This design was run with a modified .lib file in place of the original IHP SG13G2 PDK's. Gate delays, capacitances and power were changed (see the excerpt below), so these are not the results of the original IHP SG13G2. The PDK's .lef, .gds and wire RC files are unchanged.

[src/rtl/oversample_voter.sv]
// Purpose : majority-vote sampler for an oversampled serial bit; samples rx_in over a
//           window centred on the bit middle and votes once the window has passed.
// Latency : sampled_bit/bit_valid/noise_err register one clock after edge_cnt == vote point.
// Backpressure: none; the RX FSM paces the block through samp_en and edge_cnt.
//
// Ports:
//   clk          single clock, rising edge
//   rst          asynchronous active-high reset
//   rx_in        synchronised serial line
//   samp_en      sampling enable from the RX FSM; low aborts the current bit
//   edge_cnt     oversample edge index within the current bit (0..prescale-1)
//   prescale     oversample ratio, static while samp_en is high
//   sampled_bit  registered vote result, held between votes
//   bit_valid    one-cycle pulse when sampled_bit/noise_err were updated
//   noise_err    samples of the last voted bit disagreed, or too few were taken
//   cfg_err      combinational: prescale too small for NUM_SAMPLES
module oversample_voter #(
    parameter int PRESC_W     = 6,
    parameter int NUM_SAMPLES = 3   // 1, 3, 5 or 7
) (
    input  logic               clk,
    input  logic               rst,
    input  logic               rx_in,
    input  logic               samp_en,
    input  logic [PRESC_W-1:0] edge_cnt,
    input  logic [PRESC_W-1:0] prescale,
    output logic               sampled_bit,
    output logic               bit_valid,
    output logic               noise_err,
    output logic               cfg_err
);

    // Half-width of the sampling window around the centre edge.
    localparam int H   = (NUM_SAMPLES - 1) / 2;
    localparam int HP1 = H + 1;

    localparam logic [PRESC_W:0] H_V   = H[PRESC_W:0];
    localparam logic [PRESC_W:0] HP1_V = HP1[PRESC_W:0];
    localparam logic [PRESC_W:0] ONE_V = {{PRESC_W{1'b0}}, 1'b1};
    localparam logic [2:0]       H_3   = H[2:0];
    localparam logic [2:0]       N_3   = NUM_SAMPLES[2:0];

    localparam logic [1:0] S_IDLE    = 2'd0;
    localparam logic [1:0] S_COLLECT = 2'd1;
    localparam logic [1:0] S_HOLD    = 2'd2;

    // ------------------------------------------------------------------
    // Window geometry, computed one bit wider than the edge counter so the
    // subtractions for small prescale values stay unambiguous.
    // ------------------------------------------------------------------
    logic [PRESC_W:0] presc_x;
    logic [PRESC_W:0] edge_x;
    logic [PRESC_W:0] half;
    logic [PRESC_W:0] centre;
    logic [PRESC_W:0] win_lo;
    logic [PRESC_W:0] win_hi;
    logic [PRESC_W:0] vote_pt;
    logic [PRESC_W:0] last_pt;

    assign presc_x = {1'b0, prescale};
    assign edge_x  = {1'b0, edge_cnt};
    assign half    = presc_x >> 1;
    assign centre  = half - ONE_V;
    assign win_lo  = centre - H_V;
    assign win_hi  = centre + H_V;
    assign vote_pt = centre + H_V + ONE_V;
    assign last_pt = presc_x - ONE_V;

    // The first term also guards the wrap of centre/win_lo when half is tiny,
    // so the geometry above is only trusted while cfg_err is low.
    assign cfg_err = (half < HP1_V) || (vote_pt > last_pt);

    // ------------------------------------------------------------------
    // Edge decode
    // ------------------------------------------------------------------
    logic active;
    logic in_window;
    logic at_start;
    logic at_vote;
    logic at_last;

    assign active    = samp_en && !cfg_err;
    assign in_window = (edge_x >= win_lo) && (edge_x <= win_hi);
    assign at_start  = (edge_x == win_lo);
    assign at_vote   = (edge_x == vote_pt);
    assign at_last   = (edge_x == last_pt);

    // ------------------------------------------------------------------
    // State
    // ------------------------------------------------------------------
    logic [1:0]         state;
    logic [2:0]         ones_cnt;
    logic [2:0]         samp_cnt;
    logic [PRESC_W-1:0] last_edge;   // edge index of the most recent sample

    logic new_edge;
    logic room;
    logic take;
    logic short_win;
    logic split_vote;

    // A stalled edge_cnt repeats the same index; only the first occurrence
    // is sampled, and the sample counter caps the total at NUM_SAMPLES.
    assign new_edge   = (edge_cnt != last_edge);
    assign room       = (samp_cnt < N_3);
    assign take       = in_window && new_edge && room;
    assign short_win  = (samp_cnt != N_3);
    assign split_vote = (ones_cnt != 3'd0) && (ones_cnt != N_3);

    always_ff @(posedge clk or posedge rst) begin
        if (rst) begin
            state       <= S_IDLE;
            ones_cnt    <= 3'd0;
            samp_cnt    <= 3'd0;
            last_edge   <= '0;
            sampled_bit <= 1'b0;
            bit_valid   <= 1'b0;
            noise_err   <= 1'b0;
        end else begin
            bit_valid <= 1'b0;
            if (!active) begin
                // Abort: discard partial samples, keep the last vote visible.
                state    <= S_IDLE;
                ones_cnt <= 3'd0;
                samp_cnt <= 3'd0;
            end else begin
                case (state)
                    S_IDLE: begin
                        // The first window edge is sampled on entry.
                        if (at_start) begin
                            state     <= S_COLLECT;
                            ones_cnt  <= {2'b00, rx_in};
                            samp_cnt  <= 3'd1;
                            last_edge <= edge_cnt;
                        end
                    end
                    S_COLLECT: begin
                        if (at_vote) begin
                            sampled_bit <= (ones_cnt > H_3);
                            // A window cut short is never trusted as clean.
                            noise_err   <= short_win || split_vote;
                            bit_valid   <= 1'b1;
                            // When the vote point is also the final edge of the
                            // bit there is no HOLD interval: the next bit's
                            // window may start on the very next edge.
                            if (at_last) begin
                                state    <= S_IDLE;
                                ones_cnt <= 3'd0;
                                samp_cnt <= 3'd0;
                            end else begin
                                state <= S_HOLD;
                            end
                        end else if (take) begin
                            ones_cnt  <= ones_cnt + {2'b00, rx_in};
                            samp_cnt  <= samp_cnt + 3'd1;
                            last_edge <= edge_cnt;
                        end
                    end
                    S_HOLD: begin
                        if (at_last) begin
                            state    <= S_IDLE;
                            ones_cnt <= 3'd0;
                            samp_cnt <= 3'd0;
                        end
                    end
                    default: begin
                        state    <= S_IDLE;
                        ones_cnt <= 3'd0;
                        samp_cnt <= 3'd0;
                    end
                endcase
            end
        end
    end

endmodule

[config.mk]
export PLATFORM = ihp-sg13g2
export DESIGN_NAME = oversample_voter
export DESIGN_NICKNAME = d
export VERILOG_FILES = /design/src/rtl/oversample_voter.sv
export SDC_FILE = /design/constraint.sdc
export NUM_CORES = 1
export LEC_CHECK = 0
export ABC_AREA = 0
export BUFFER_PORTS_ARGS = -buffer_cell sg13g2_buf_4
export CAP_MARGIN = 25
export CORE_MARGIN = 18
export CORE_UTILIZATION = 30
export DETAILED_ROUTE_END_ITERATION = 7
export LIB_FILES = /design/modified/sg13g2_stdcell_typ_1p20V_25C.lib
export SETUP_SLACK_MARGIN = 0.02
export SLEW_MARGIN = 20
export SYNTH_ARGS = -nofsm -noshare
export SYNTH_HDL_FRONTEND = slang
export SYNTH_SLANG_ARGS = --single-unit
[constraint.sdc]
create_clock -name clk -period 3.4 [get_ports clk]
set_input_delay 0.68 -clock clk [delete_from_list [all_inputs] [get_ports clk]]
set_output_delay 0.68 -clock clk [all_outputs]
set_load 0.01 [all_outputs]
[ihp-sg13g2_excerpts/config.mk]
# Some lines of ihp-sg13g2/config.mk
# A value set with ?= is a default, which the design's own settings replace.
export DONT_USE_CELLS += \
sg13g2_lgcp_1 \
sg13g2_sighold \
sg13g2_slgcp_1 \
sg13g2_dfrbp_2
export CORE_MARGIN ?= 17.5
export PLACE_DENSITY ?= 0.65
export MIN_ROUTING_LAYER    ?= Metal2
export MAX_ROUTING_LAYER    ?= Metal5
[ihp-sg13g2_excerpts/tech.lef]
# Some lines of ihp-sg13g2/lef/sg13g2_tech.lef
LAYER Metal2
  TYPE ROUTING ;
  DIRECTION VERTICAL ;
  PITCH 0.48 ;
  WIDTH 0.20 ;
END Metal2
LAYER Metal3
  TYPE ROUTING ;
  DIRECTION HORIZONTAL ;
  PITCH 0.42 ;
  WIDTH 0.20 ;
END Metal3
LAYER Metal4
  TYPE ROUTING ;
  DIRECTION VERTICAL ;
  PITCH 0.48 ;
  WIDTH 0.20 ;
END Metal4
LAYER Metal5
  TYPE ROUTING ;
  DIRECTION HORIZONTAL ;
  PITCH 0.42 ;
  WIDTH 0.20 ;
END Metal5
# Some lines of ihp-sg13g2/lef/sg13g2_stdcell.lef
SITE CoreSite
  CLASS CORE ;
  SIZE 0.48 BY 3.78 ;
END CoreSite
[ihp-sg13g2_excerpts/setRC.tcl]
# Some lines of ihp-sg13g2/setRC.tcl
# Resistance in kohm and capacitance in pF, per um of wire. Final timing uses extracted values instead.
set_layer_rc -layer Metal2 -resistance 2.53519E-03 -capacitance 1.69121E-04
set_layer_rc -layer Metal3 -resistance 1.54329E-03 -capacitance 1.82832E-04
set_layer_rc -layer Metal4 -resistance 6.31424E-04 -capacitance 1.66454E-04
set_layer_rc -layer Metal5 -resistance 6.84051E-04 -capacitance 8.57431E-05
set_wire_rc -signal -resistance 2.07259E-03 -capacitance 1.73072E-04
set_wire_rc -clock -resistance 2.48603E-03 -capacitance 1.44812E-04
[ihp-sg13g2_excerpts/modified/cells.lib]
/* Modified .lib (not the original IHP SG13G2 values) */
/* Excerpt of the modified library that the flow read. Cells: for some kinds of gate, the type with
   the most instances after synthesis (run 1). It also covers part of the worst setup path after
   synthesis (run 1). Delay tables are given for some arcs of that path, cut to the rows and columns
   near its slews and loads. Of an arc's conditions, only those that set its delay on the path are
   kept. The other tables are samples, cut to their first index points. Other cells, attributes and
   tables are omitted. */
/* /design/modified/sg13g2_stdcell_typ_1p20V_25C.lib (modified) */
library (sg13g2_stdcell_typ_1p20V_25C) {
  delay_model : table_lookup;
  capacitive_load_unit (1,pf);
  leakage_power_unit : "1pW";
  time_unit : "1ns";
  voltage_unit : "1V";
  nom_voltage : 1.2;
  power_lut_template (POWER_7x7ds1) {
    variable_1 : input_transition_time;
    variable_2 : total_output_net_capacitance;
  }
  lu_table_template (TIMING_DELAY_7x7ds1) {
    variable_1 : input_net_transition;
    variable_2 : total_output_net_capacitance;
  }
  power_lut_template (passive_POWER_7x1ds1) {
    variable_1 : input_transition_time;
  }
  cell (sg13g2_a21oi_1) {
    area : 9.072;
    cell_leakage_power : 137.372;
    pin (Y) {
      direction : "output";
      function : "!((A1*A2)+B1)";
    }
    pin (A1) {
      direction : "input";
      capacitance : 0.00343587;
      rise_capacitance : 0.00340395;
      fall_capacitance : 0.00346779;
    }
    pin (A2) {
      direction : "input";
      capacitance : 0.00347642;
      rise_capacitance : 0.00352923;
      fall_capacitance : 0.0034236;
    }
    pin (B1) {
      direction : "input";
      capacitance : 0.00328125;
      rise_capacitance : 0.00336163;
      fall_capacitance : 0.00320088;
    }
  }
  cell (sg13g2_a21oi_2) {
    area : 14.5152;
    pin (Y) {
      direction : "output";
      function : "!((A1*A2)+B1)";
      timing () {
        related_pin : "A2";
        timing_sense : negative_unate;
        timing_type : combinational;
        cell_rise (TIMING_DELAY_7x7ds1) {
          index_1 ("0.0186, 0.0966");
          index_2 ("0.001, 0.0468, 0.078");
          values ( \
            "0.0693537, 0.252583, 0.375432", \
            "0.106826, 0.297644, 0.420666" \
          );
        }
      }
    }
    pin (A1) {
      direction : "input";
      capacitance : 0.00662687;
      rise_capacitance : 0.00656425;
      fall_capacitance : 0.00668947;
    }
    pin (A2) {
      direction : "input";
      capacitance : 0.00693152;
      rise_capacitance : 0.00703535;
      fall_capacitance : 0.00682769;
    }
    pin (B1) {
      direction : "input";
      capacitance : 0.00642973;
      rise_capacitance : 0.00659108;
      fall_capacitance : 0.00626836;
    }
  }
  cell (sg13g2_and2_1) {
    area : 9.072;
    cell_leakage_power : 104.584;
    pin (X) {
      direction : "output";
      function : "(A*B)";
      timing () {
        related_pin : "A";
        timing_sense : positive_unate;
        timing_type : combinational;
        cell_rise (TIMING_DELAY_7x7ds1) {
          index_1 ("0.0186, 0.0966, 0.174");
          index_2 ("0.001, 0.0234, 0.039");
          values ( \
            "0.0742532, 0.151292, 0.200239", \
            "0.110306, 0.188434, 0.237297", \
            "0.133964, 0.213018, 0.262134" \
          );
        }
      }
    }
    pin (A) {
      direction : "input";
      capacitance : 0.00236458;
      rise_capacitance : 0.00236626;
      fall_capacitance : 0.00236289;
    }
    pin (B) {
      direction : "input";
      capacitance : 0.00235859;
      rise_capacitance : 0.00240823;
      fall_capacitance : 0.00230895;
    }
  }
  cell (sg13g2_buf_2) {
    area : 9.072;
    cell_leakage_power : 107.112;
    pin (X) {
      direction : "output";
      function : "A";
    }
    pin (A) {
      direction : "input";
      capacitance : 0.00290738;
      rise_capacitance : 0.00295593;
      fall_capacitance : 0.00285883;
    }
  }
  cell (sg13g2_buf_4) {
    area : 14.5152;
    pin (X) {
      direction : "output";
      function : "A";
      timing () {
        related_pin : "A";
        timing_sense : positive_unate;
        timing_type : combinational;
        cell_fall (TIMING_DELAY_7x7ds1) {
          index_1 ("0.0186, 0.0966, 0.174");
          index_2 ("0.001, 0.0936");
          values ( \
            "0.0736846, 0.149442", \
            "0.117817, 0.194765", \
            "0.14694, 0.226349" \
          );
        }
      }
    }
    pin (A) {
      direction : "input";
      capacitance : 0.00410939;
      rise_capacitance : 0.00428371;
      fall_capacitance : 0.00393507;
    }
  }
  cell (sg13g2_buf_8) {
    area : 23.5872;
    pin (X) {
      direction : "output";
      function : "A";
      timing () {
        related_pin : "A";
        timing_sense : positive_unate;
        timing_type : combinational;
        cell_fall (TIMING_DELAY_7x7ds1) {
          index_1 ("0.0186, 0.0966, 0.174");
          index_2 ("0.001, 0.1872, 0.312");
          values ( \
            "0.0743881, 0.151729, 0.193876", \
            "0.118234, 0.197002, 0.23922", \
            "0.147426, 0.228748, 0.270983" \
          );
        }
      }
    }
    pin (A) {
      direction : "input";
      capacitance : 0.00950802;
      rise_capacitance : 0.00966682;
      fall_capacitance : 0.00934922;
    }
  }
  cell (sg13g2_dfrbpq_1) {
    area : 48.9888;
    cell_leakage_power : 464.57;
    pin (Q) {
      direction : "output";
      function : "IQ";
      timing () {
        related_pin : "CLK";
        timing_sense : non_unate;
        timing_type : rising_edge;
        cell_rise (TIMING_DELAY_7x7ds1) {
          index_1 ("0.0186, 0.0966");
          index_2 ("0.001, 0.0234");
          values ( \
            "0.153186, 0.217125", \
            "0.190005, 0.254508" \
          );
        }
      }
    }
    pin (CLK) {
      direction : "input";
      capacitance : 0.00351749;
      rise_capacitance : 0.00377107;
      fall_capacitance : 0.00322165;
      internal_power () {
        rise_power (passive_POWER_7x1ds1) {
          index_1 ("0.0186, 0.0966");
          values ( \
            "0.00596527, 0.00575667" \
          );
        }
      }
    }
    pin (D) {
      direction : "input";
      capacitance : 0.00180292;
      rise_capacitance : 0.0017901;
      fall_capacitance : 0.00181574;
    }
    pin (RESET_B) {
      direction : "input";
      capacitance : 0.00646006;
      rise_capacitance : 0.00647267;
      fall_capacitance : 0.00644954;
    }
    ff (IQ,IQN) {
      clear : "RESET_B'";
      clocked_on : "CLK";
      next_state : "D";
    }
  }
  cell (sg13g2_inv_1) {
    area : 5.4432;
    cell_leakage_power : 59.223;
    pin (Y) {
      direction : "output";
      function : "!(A)";
      timing () {
        related_pin : "A";
        timing_sense : negative_unate;
        timing_type : combinational;
        cell_rise (TIMING_DELAY_7x7ds1) {
          index_1 ("0.0186, 0.0966");
          index_2 ("0.001, 0.0234, 0.039");
          values ( \
            "0.0306414, 0.126496, 0.190924", \
            "0.0593518, 0.189795, 0.25679" \
          );
        }
      }
    }
    pin (A) {
      direction : "input";
      capacitance : 0.00372769;
      rise_capacitance : 0.00379496;
      fall_capacitance : 0.00366042;
    }
  }
  cell (sg13g2_mux2_1) {
    area : 18.144;
    cell_leakage_power : 197.071;
    pin (X) {
      direction : "output";
      function : "(!S*A0)+(S*A1)";
      timing () {
        related_pin : "S";
        timing_sense : negative_unate;
        timing_type : combinational;
        when : "(A0 * !A1)";
        cell_fall (TIMING_DELAY_7x7ds1) {
          index_1 ("0.174, 0.3294");
          index_2 ("0.001, 0.0234");
          values ( \
            "0.262842, 0.352448", \
            "0.304344, 0.394078" \
          );
        }
      }
      internal_power () {
        related_pin : "S";
        rise_power (POWER_7x7ds1) {
          index_1 ("0.0186, 0.0966, 0.174");
          index_2 ("0.001, 0.0234");
          values ( \
            "0.00762449, 0.00794419", \
            "0.00754776, 0.00785125", \
            "0.00752155, 0.00776557" \
          );
        }
      }
    }
    pin (A0) {
      direction : "input";
      capacitance : 0.00344788;
      rise_capacitance : 0.00350053;
      fall_capacitance : 0.00339522;
    }
    pin (A1) {
      direction : "input";
      capacitance : 0.00357692;
      rise_capacitance : 0.00362936;
      fall_capacitance : 0.00352448;
    }
    pin (S) {
      direction : "input";
      capacitance : 0.00626238;
      rise_capacitance : 0.00631977;
      fall_capacitance : 0.006205;
    }
  }
  cell (sg13g2_nand2_1) {
    area : 7.2576;
    cell_leakage_power : 87.7452;
    pin (Y) {
      direction : "output";
      function : "!(A*B)";
    }
    pin (A) {
      direction : "input";
      capacitance : 0.00386715;
      rise_capacitance : 0.00392304;
      fall_capacitance : 0.00381125;
    }
    pin (B) {
      direction : "input";
      capacitance : 0.00399068;
      rise_capacitance : 0.00414868;
      fall_capacitance : 0.00383267;
    }
  }
  cell (sg13g2_nand3_1) {
    area : 9.072;
    pin (Y) {
      direction : "output";
      function : "!(A*B*C)";
      timing () {
        related_pin : "A";
        timing_sense : negative_unate;
        timing_type : combinational;
        cell_fall (TIMING_DELAY_7x7ds1) {
          index_1 ("0.174, 0.3294");
          index_2 ("0.001, 0.0234");
          values ( \
            "0.0856332, 0.252329", \
            "0.108146, 0.311207" \
          );
        }
      }
    }
    pin (A) {
      direction : "input";
      capacitance : 0.00385889;
      rise_capacitance : 0.00390709;
      fall_capacitance : 0.00381069;
    }
    pin (B) {
      direction : "input";
      capacitance : 0.00403272;
      rise_capacitance : 0.00417398;
      fall_capacitance : 0.00389145;
    }
    pin (C) {
      direction : "input";
      capacitance : 0.00399209;
      rise_capacitance : 0.00415434;
      fall_capacitance : 0.00382984;
    }
  }
  cell (sg13g2_nand4_1) {
    area : 10.8864;
    pin (Y) {
      direction : "output";
      function : "!(A*B*C*D)";
      timing () {
        related_pin : "B";
        timing_sense : negative_unate;
        timing_type : combinational;
        cell_fall (TIMING_DELAY_7x7ds1) {
          index_1 ("0.0966, 0.174, 0.3294, 0.6408");
          index_2 ("0.001, 0.0234, 0.039");
          values ( \
            "0.0971045, 0.281225, 0.404159", \
            "0.115536, 0.311595, 0.435433", \
            "0.142168, 0.366828, 0.495835", \
            "0.179651, 0.458491, 0.602686" \
          );
        }
      }
    }
    pin (A) {
      direction : "input";
      capacitance : 0.00384718;
      rise_capacitance : 0.00388931;
      fall_capacitance : 0.00380504;
    }
    pin (B) {
      direction : "input";
      capacitance : 0.00403386;
      rise_capacitance : 0.00416335;
      fall_capacitance : 0.00390434;
    }
    pin (C) {
      direction : "input";
      capacitance : 0.00405895;
      rise_capacitance : 0.00420548;
      fall_capacitance : 0.00391242;
    }
    pin (D) {
      direction : "input";
      capacitance : 0.00401912;
      rise_capacitance : 0.0041825;
      fall_capacitance : 0.00385574;
    }
  }
  cell (sg13g2_nor2_1) {
    area : 7.2576;
    cell_leakage_power : 66.3388;
    pin (Y) {
      direction : "output";
      function : "!(A+B)";
      timing () {
        related_pin : "A";
        timing_sense : negative_unate;
        timing_type : combinational;
        cell_rise (TIMING_DELAY_7x7ds1) {
          index_1 ("0.0186, 0.0966, 0.174");
          index_2 ("0.001, 0.0234, 0.039");
          values ( \
            "0.0650192, 0.268021, 0.407179", \
            "0.101696, 0.316262, 0.455888", \
            "0.121625, 0.358354, 0.49976" \
          );
        }
      }
    }
    pin (A) {
      direction : "input";
      capacitance : 0.00343597;
      rise_capacitance : 0.00340376;
      fall_capacitance : 0.00346817;
    }
    pin (B) {
      direction : "input";
      capacitance : 0.00329854;
      rise_capacitance : 0.00338183;
      fall_capacitance : 0.00321523;
    }
  }
  cell (sg13g2_o21ai_1) {
    area : 9.072;
    cell_leakage_power : 134.238;
    pin (Y) {
      direction : "output";
      function : "!((A1+A2)*B1)";
      timing () {
        related_pin : "A1";
        timing_sense : negative_unate;
        timing_type : combinational;
        cell_rise (TIMING_DELAY_7x7ds1) {
          index_1 ("0.0186, 0.0966, 0.174");
          index_2 ("0.001, 0.0234");
          values ( \
            "0.0748625, 0.250462", \
            "0.10679, 0.286756", \
            "0.12755, 0.317817" \
          );
        }
      }
    }
    pin (A1) {
      direction : "input";
      capacitance : 0.00313554;
      rise_capacitance : 0.00322169;
      fall_capacitance : 0.0030494;
    }
    pin (A2) {
      direction : "input";
      capacitance : 0.00310676;
      rise_capacitance : 0.00328061;
      fall_capacitance : 0.0029329;
    }
    pin (B1) {
      direction : "input";
      capacitance : 0.00298496;
      rise_capacitance : 0.00306865;
      fall_capacitance : 0.00290127;
    }
  }
  cell (sg13g2_or2_1) {
    area : 9.072;
    cell_leakage_power : 140.172;
    pin (X) {
      direction : "output";
      function : "(A+B)";
    }
    pin (A) {
      direction : "input";
      capacitance : 0.00286375;
      rise_capacitance : 0.00285279;
      fall_capacitance : 0.0028747;
    }
    pin (B) {
      direction : "input";
      capacitance : 0.00266466;
      rise_capacitance : 0.00272479;
      fall_capacitance : 0.00260451;
    }
  }
  cell (sg13g2_or3_1) {
    area : 12.7008;
    pin (X) {
      direction : "output";
      function : "(A+B+C)";
      timing () {
        related_pin : "B";
        timing_sense : positive_unate;
        timing_type : combinational;
        cell_fall (TIMING_DELAY_7x7ds1) {
          index_1 ("0.0186, 0.0966");
          index_2 ("0.001, 0.0234");
          values ( \
            "0.201128, 0.318858", \
            "0.245347, 0.363497" \
          );
        }
      }
    }
    pin (A) {
      direction : "input";
      capacitance : 0.00300931;
      rise_capacitance : 0.00302158;
      fall_capacitance : 0.00299705;
    }
    pin (B) {
      direction : "input";
      capacitance : 0.00293205;
      rise_capacitance : 0.00297468;
      fall_capacitance : 0.00288942;
    }
    pin (C) {
      direction : "input";
      capacitance : 0.00278757;
      rise_capacitance : 0.00289929;
      fall_capacitance : 0.00267586;
    }
  }
  cell (sg13g2_xor2_1) {
    area : 14.5152;
    cell_leakage_power : 203.299;
    pin (X) {
      direction : "output";
      function : "(A^B)";
      timing () {
        related_pin : "A";
        timing_sense : non_unate;
        timing_type : combinational;
        cell_rise (TIMING_DELAY_7x7ds1) {
          index_1 ("0.0186, 0.0966, 0.174");
          index_2 ("0.001, 0.0234, 0.039");
          values ( \
            "0.0505045, 0.163974, 0.241688", \
            "0.0751121, 0.19244, 0.270407", \
            "0.090171, 0.216402, 0.295022" \
          );
        }
      }
      internal_power () {
        related_pin : "B";
        rise_power (POWER_7x7ds1) {
          index_1 ("0.0186, 0.0966");
          index_2 ("0.001, 0.0234, 0.039");
          values ( \
            "0.00497244, 0.00467945, 0.00452797", \
            "0.0044848, 0.00444595, 0.00434809" \
          );
        }
      }
    }
    pin (A) {
      direction : "input";
      capacitance : 0.00787102;
      rise_capacitance : 0.0079647;
      fall_capacitance : 0.00777733;
    }
    pin (B) {
      direction : "input";
      capacitance : 0.00703579;
      rise_capacitance : 0.00714697;
      fall_capacitance : 0.0069246;
    }
  }
}
# results with the modified .lib
The excerpt's cells in the synthesized netlist (run 1) --
Instances and area:
- dfrbpq_1 | count 17, total area 832.8 um2
- nor2_1 | count 17, total area 123.4 um2
- nand2_1 | count 15, total area 108.9 um2
- o21ai_1 | count 13, total area 117.9 um2
- inv_1 | count 13, total area 70.8 um2
- a21oi_1 | count 12, total area 108.9 um2
- xor2_1 | count 9, total area 130.6 um2
- mux2_1 | count 8, total area 145.2 um2
- nand3_1 | count 8, total area 72.6 um2
- and2_1 | count 6, total area 54.4 um2
- buf_2 | count 5, total area 45.4 um2
- or2_1 | count 5, total area 45.4 um2
- buf_4 | count 4, total area 58.1 um2
- or3_1 | count 4, total area 50.8 um2
- nand4_1 | count 4, total area 43.5 um2
- buf_8 | count 2, total area 47.2 um2
- a21oi_2 | count 2, total area 29.0 um2
- other types (19) | count 71, total area 879.9 um2
- total | count 215, total area 2964.6 um2

Worst setup path after synthesis (run 1), arc by arc --
OpenSTA, ideal clock, no wires.
Launch: path type input-to-reg, arrival at the input port 0.6800 ns
Arcs:
- buf_8 | arc A->X, transitions fall->fall, slew at the input 0.0000 ns, load capacitance 0.0317 pF, arc delay 0.0766 ns, output arrival 0.7566 ns
- or3_1 | arc B->X, transitions fall->fall, slew at the input 0.0316 ns, load capacitance 0.0125 pF, arc delay 0.2690 ns, output arrival 1.0256 ns
- a221oi_1 | arc A2->Y, transitions fall->rise, slew at the input 0.0984 ns, load capacitance 0.0078 pF, arc delay 0.2863 ns, output arrival 1.3118 ns
- nand3_1 | arc A->Y, transitions rise->fall, slew at the input 0.2288 ns, load capacitance 0.0032 pF, arc delay 0.1109 ns, output arrival 1.4228 ns
- a221oi_1 | arc C1->Y, transitions fall->rise, slew at the input 0.0857 ns, load capacitance 0.0042 pF, arc delay 0.1487 ns, output arrival 1.5714 ns
- nand4_1 | arc B->Y, transitions rise->fall, slew at the input 0.1742 ns, load capacitance 0.0039 pF, arc delay 0.1413 ns, output arrival 1.7127 ns
- buf_4 | arc A->X, transitions fall->fall, slew at the input 0.0990 ns, load capacitance 0.0325 pF, arc delay 0.1449 ns, output arrival 1.8576 ns
- a21oi_2 | arc A2->Y, transitions fall->rise, slew at the input 0.0490 ns, load capacitance 0.0350 pF, arc delay 0.2221 ns, output arrival 2.0798 ns
- mux2_1 | arc S->X, transitions rise->fall, slew at the input 0.2360 ns, load capacitance 0.0018 pF, arc delay 0.2827 ns, output arrival 2.3624 ns
End of the path: data arrival time 2.3624 ns, required time 3.2753 ns, slack 0.9129 ns

# results with the modified .lib
==> reports/summary.txt, run 1 <==
Post-CTS setup buffers -> 0
Grt total ovfl -> 0
Max Root-Sink Buffers -> 2
Routed vias/inst -> 6.31
Starting Density -> 30.5%
Sw Pwr -> 0.000129 W
Tot Pwr -> 0.000361 W
Cell Pwr Density -> 112 nW/um^2
Initial antenna violation count -> 0
Crit path launch type -> input port
Sequential power share -> 49.3%
Max VDD drop -> 0.598 mV
Crit share post-route -> 87.2%
Critical Path AT -> 3.08 ns
Hold_ws -> 0.323 ns
First-pass GRT wire length -> 9050 microns
Clock-pin transition on the worst setup and hold timing paths -> 0.06 ns
Clock Power Share -> 24.2%
Sink Count -> 17
Syn avg cell area -> 13.8 sq um
Unrepaired setup endpoints after global routing -> false
# setup viols final -> 0
Setup TNS -> 0 ns
TritonCTS clock tree -> done
Register area share after synthesis -> 28.1%
Die height -> 135 microns
Row cnt -> 26
Pint -> 0.000231 W
IO buf count -> 19
Fill cell count -> 673
Nature of the critical path endpoint -> flip-flop
Detailed placer's ending HPWL -> 4410 microns
Via Count -> 1,520
Routed Antenna Nets -> 0
Worst Path Required -> 3.51 ns
Core ar. -> 9720 sq um
Placer Congestion -> 0.465
Net Count, Synth -> 231
Slew @ Worst Pin -> 0.584 ns
Die area -> 18,300 sq um
Num tapcells -> 0
Cts repair resizes -> 0
Post-synthesis cell count -> 215
Post-synth top area cell -> dfrbpq_1
Maximum clock rate -> 337 MHz
P_leak -> 314 nW
Largest net degree at the start of global routing -> 9
Unique masters post-synth -> 36
Residual DRC -> 0
CP Max Fanout -> 8
DR WL/cell -> 22.5 microns
Hold-fix buffers, CTS -> 0
Util after Layout -> 33.1%
Clk_skew -> 0.0114 ns
1st-pass router iterations -> 4
Min Tclk post-route -> 2.97 ns
Die Wd -> 135 microns
Routed Wire Length -> 5430 microns
Number of max-cap violations -> 0
Synth top area share -> 28.1%
ANT cells -> 0
Post-synth top cells -> dfrbpq_1 (17), nor2_1 (17), nand2_1 (15), inv_1 (13), o21ai_1 (13)
Vias in the first global route -> 1,551
Io pins -> 20
Slew headroom -> 76.7%
Final hold vios -> 0
Htree depth -> 2
Yosys warns -> 1
Global Route Usage Sum -> 4.36%
Layout area overhead -> 8.38%
Hold crit path type -> flip-flop to flip-flop
Num CTS Buffers -> 5
Max-fanout violation count -> 0
Iteration-0 DRC Markers -> 62
Skew-Pair Late Insertion Delay -> 0.24 ns
Fin. max-slew vios -> 0
Main flop type after synthesis -> dfrbpq_1
Synth top area cells -> dfrbpq_1 (28%), mux2_1 (4.9%), xor2_1 (4.4%), nor2_1 (4.2%), o21ai_1 (4.0%)
Sw Share -> 35.7%
Final net count -> 256
Setup CP Type -> input port to flip-flop
Synthesized area -> 2960 sq um
Combinational cell fraction of total power -> 26.5%
Layout cell share with drive strength beyond 1 -> 14.1%
Status -> finished clean
Yosys reg bits -> 17
Clk root buf -> buf_4
## worst max-delay path, stage by stage
cell      delay [ns]
buf_4           0.10
buf_1           0.21
nor2_1          0.21
a221oi_1        0.32
nand3_1         0.13
a221oi_1        0.16
nand4_1         0.49
a21oi_2         0.45
mux2_1          0.32
## through the flow
stage	cell area, sq um	std cells	worst slack [ns]
finish	3210	241	0.434
global route	3210	241	0.266
CTS	3210	241	0.487
detailed placement	3120	233	0.252
global placement	3120	233	0.342
floorplan	2960	215	0.913
## cell families (layout without fill, tap and decap cells)
kind of cell | Yosys count | after routing | share of synthesized area [%]
flops | 17 | 17 | 28.1
xor+xnor | 16 | 16 | 7.83
compound gates | 40 | 40 | 14.5
buf+inv | 26 | 52 | 9.24
simple gates | 106 | 106 | 34.1
mux | 10 | 10 | 6.24
## registers in the layout, indices dropped and copies added, names as in the netlist
name / count
last_edge: 6
ones_cnt: 3
samp_cnt: 3
state: 2
bit_valid: 1
noise_err: 1
sampled_bit: 1
## layout by cell type (no fill, tap or decap), types with 9 or more instances in the layout
cell,synthesis,routed
buf_1,0,11
nand2_1,15,15
inv_1,13,16
nor2b_1,10,10
xor2_1,9,9
a21oi_1,12,12
dfrbpq_1,17,17
nor3_1,10,10
nand2b_1,10,10
nor2_1,17,17
o21ai_1,13,13
buf_4,4,24
## final cells by class
class	count	area (sq um)	share of cell area [%]
clock buffers	5	72.6	2.26
repair buffers	30	356	11.1
inverters	14	78.0	2.43
flip-flops and latches	17	833	25.9
multi-input cells	172	1860	57.8
clock inverters	3	16.3	0.508
## path summary, 6_finish.rpt
path,slack (ns),end,cells after the start,start
setup / recovery,0.43,last_edge[1],9,prescale[3]
hold / removal,0.32,samp_cnt[2],1,samp_cnt[2]
setup reg to reg,1.40,last_edge[1],6,last_edge[1]
hold reg to reg,0.32,samp_cnt[2],1,samp_cnt[2]
max in group asynchronous,1.85,last_edge[0],4,rst
min in group asynchronous,0.93,sampled_bit,2,rst
## metal layers
| layer | wire [microns] | up-vias | share of wire, % | global-route usage, % |
|---|---|---|---|---|
| Metal5 | 0 | - | 0 | 0 |
| Metal4 | 44 | 0 | 0.81 | 0 |
| Metal3 | 2590 | 8 | 48 | 7.14 |
| Metal2 | 2800 | 695 | 52 | 10.7 |
| Metal1 | - | 817 | - | - |
## power by group through the flow
stage	Clock (W)	Combinational (W)	Sequential, W
5_1_grt	0.0000994	0.000108	0.000180
3_5_place_dp	0	0.0000948	0.000181
6_report	0.0000874	0.0000956	0.000178
2_1_floorplan	0	0.0000739	0.000177
4_1_cts	0.0000914	0.0000953	0.000178
3_3_place_gp	0	0.0000943	0.000180
No activity file was read; power rests on OpenSTA's default activity.
==> inputs of run 2 (changes only) <==
--- a/config.mk
+++ b/config.mk
@@ -12,6 +12,7 @@
 export CORE_UTILIZATION = 30
 export DETAILED_ROUTE_END_ITERATION = 7
 export LIB_FILES = /design/modified/sg13g2_stdcell_typ_1p20V_25C.lib
+export PLACE_DENSITY = 0.44
 export SETUP_SLACK_MARGIN = 0.02
 export SLEW_MARGIN = 20
 export SYNTH_ARGS = -nofsm -noshare
# results with the modified .lib
==> reports/summary.txt, run 2 (synthesis gave the netlist of run 1 again) <==
Hold_ws -> 0.323 ns (about the same)
First-pass GRT wire length -> 9690 microns (was 9050 microns)
Crit-path slowest cell -> or4_1 (was nand4_1)
Status -> finished clean (unchanged)
Final hold vios -> 0 (unchanged)
Setup TNS -> 0 ns (unchanged)
Maximum clock rate -> 359 MHz (was 337 MHz)
Die Wd -> 135 microns (unchanged)
Row cnt -> 26 (unchanged)
Top reg by flops -> last_edge (unchanged)
Layout area overhead -> 9.12% (was 8.38%)
Clock Power Share -> 25.1% (was 24.2%)
Util after Layout -> 33.3% (was 33.1%)
Sequential power share -> 48.3% (was 49.3%)
Layout cell share with drive strength beyond 1 -> 13.9% (was 14.1%)
Global Route Usage Sum -> 4.66% (was 4.36%)
Detailed placer's ending HPWL -> 4610 microns (was 4410 microns)
Final net count -> 259 (was 256)
Critical-path cell list -> buf_4 > buf_1 > nand4_1 > or4_1 > and4_1 > nor4_2 > and3_1 > a221oi_1 > or2_1 > nand3_1 (was buf_4 > buf_1 > nor2_1 > a221oi_1 > nand3_1 > a221oi_1 > nand4_1 > a21oi_2 > mux2_1)
Pre-CTS setup slack -> 0.353 ns (was 0.252 ns)
Starting Density -> 30.5% (unchanged)
Sw Pwr -> 0.000134 W (was 0.000129 W)
ANT cells -> 0 (unchanged)
Fin. max-slew vios -> 0 (unchanged)
Max VDD drop -> 0.726 mV (was 0.598 mV)
Unrepaired setup endpoints after global routing -> false (unchanged)
Routed Antenna Nets -> 0 (unchanged)
Pint -> 0.000232 W (was 0.000231 W)
CP peak stage delay -> 0.34 ns (was 0.49 ns)
Combinational cell fraction of total power -> 26.6% (was 26.5%)
Grt total ovfl -> 0 (unchanged)
1st-pass router iterations -> 4 (unchanged)
Max reg flops -> 6 (unchanged)
Routed vias/inst -> 6.22 (was 6.31)
Number of max-cap violations -> 0 (unchanged)
Slew headroom -> 80.3% (was 76.7%)
Hold-fix buffers, CTS -> 0 (unchanged)
Via Count -> 1,518 (was 1,520)
Setup CP Type -> input port to flip-flop (unchanged)
Crit path launch type -> input port (unchanged)
Max Root-Sink Buffers -> 2 (unchanged)
Core ar. -> 9720 sq um (unchanged)
Skew-Pair Late Insertion Delay -> 0.24 ns (about the same)
Cell Pwr Density -> 113 nW/um^2 (was 112 nW/um^2)
DR WL/cell -> 23.5 microns (was 22.5 microns)
Clock-pin transition on the worst setup and hold timing paths -> 0.06 ns (about the same)
CP Max Fanout -> 8 (unchanged)
Htree depth -> 2 (unchanged)
Routed Wire Length -> 5730 microns (was 5430 microns)
Num tapcells -> 0 (unchanged)
Tot Pwr -> 0.000366 W (was 0.000361 W)
TritonCTS clock tree -> done (unchanged)
Min Tclk post-route -> 2.78 ns (was 2.97 ns)
Residual DRC -> 0 (unchanged)
Max-fanout violation count -> 0 (unchanged)
Regs by FF count -> last_edge: 6 flops, ones_cnt: 3 flops, samp_cnt: 3 flops (unchanged)
Iteration-0 DRC Markers -> 70 (was 62)
CP top delay family -> simple AND/OR/NAND/NOR gates (was compound AO/OA/AOI/OAI gates)
Largest net degree at the start of global routing -> 9 (unchanged)
Clk_skew -> 0.00888 ns (was 0.0114 ns)
Sw Share -> 36.7% (was 35.7%)
Most frequent cells in the layout -> buf_4 (24), nor2_1 (17), dfrbpq_1 (17) (unchanged)
Cts repair resizes -> 0 (unchanged)
Critical Path AT -> 2.90 ns (was 3.08 ns)
Num CTS Buffers -> 5 (unchanged)
# setup viols final -> 0 (unchanged)
Io pins -> 20 (unchanged)
P_leak -> 312 nW (was 314 nW)
Final WS setup -> 0.616 ns (was 0.434 ns)
CP bufs+invs -> 2 (unchanged)
Slew @ Worst Pin -> 0.493 ns (was 0.584 ns)
Initial antenna violation count -> 0 (unchanged)
Die area -> 18,300 sq um (unchanged)
Hold crit path type -> flip-flop to flip-flop (unchanged)
Sink Count -> 17 (unchanged)
Crit share post-route -> 81.9% (was 87.2%)
Nature of the critical path endpoint -> flip-flop (unchanged)
Vias in the first global route -> 1,646 (was 1,551)
Die height -> 135 microns (unchanged)
Placer Congestion -> 0.475 (was 0.465)
IO buf count -> 19 (unchanged)
Clk root buf -> buf_4 (unchanged)
Most common cell after layout, fill and taps aside -> buf_4 (unchanged)
Worst Path Required -> 3.52 ns (was 3.51 ns)
Post-CTS setup buffers -> 0 (unchanged)
-- run 2: changes by cell type in the layout (fill, tap and decap cells not counted) --
cell	previous run	this run
buf_1	11	14
-- run 2: layout make-up --
cell class	count	area, sq um
clock buffer	5	72.6
clock inverter	3	16.3
fill	672	6480
inverter	14	78.0
multi-input combinational	172	1860
sequential	17	833
timing repair buffer	33	377
-- run 2: metal layers --
layer	vias up	routed length, microns	global-route usage, %
Metal5	-	0	0
Metal4	0	15	0
Metal3	4	2690	7.61
Metal2	692	3020	11.5
Metal1	822	-	-
-- run 2: worst paths after layout --
kind,from,to,slack (ns),depth (start not counted)
worst max-delay path,prescale[4],ones_cnt[2],0.62,10
worst min-delay path,samp_cnt[2],samp_cnt[2],0.32,1
worst max register to register,last_edge[1],ones_cnt[0],1.65,8
worst min register to register,samp_cnt[2],samp_cnt[2],0.32,1
max in group asynchronous,rst,last_edge[0],2.14,3
min in group asynchronous,rst,state[0],0.91,2
-- run 2: power by group through the flow --
stage                     combinational, W  sequential (W)   clock, W
final                            0.0000974        0.000177  0.0000920
after global routing              0.000112        0.000180   0.000105
after CTS                        0.0000978        0.000178  0.0000945
after detailed placement         0.0000974        0.000180          0
after global placement           0.0000982        0.000180          0
after floorplan                  0.0000739        0.000177          0
-- run 2: stage by stage --
step	cell area, sq um	instances
finish	3240	244
global route	3240	244
floorplan	2960	215
detailed placement	3150	236
global placement	3150	236
CTS	3240	244
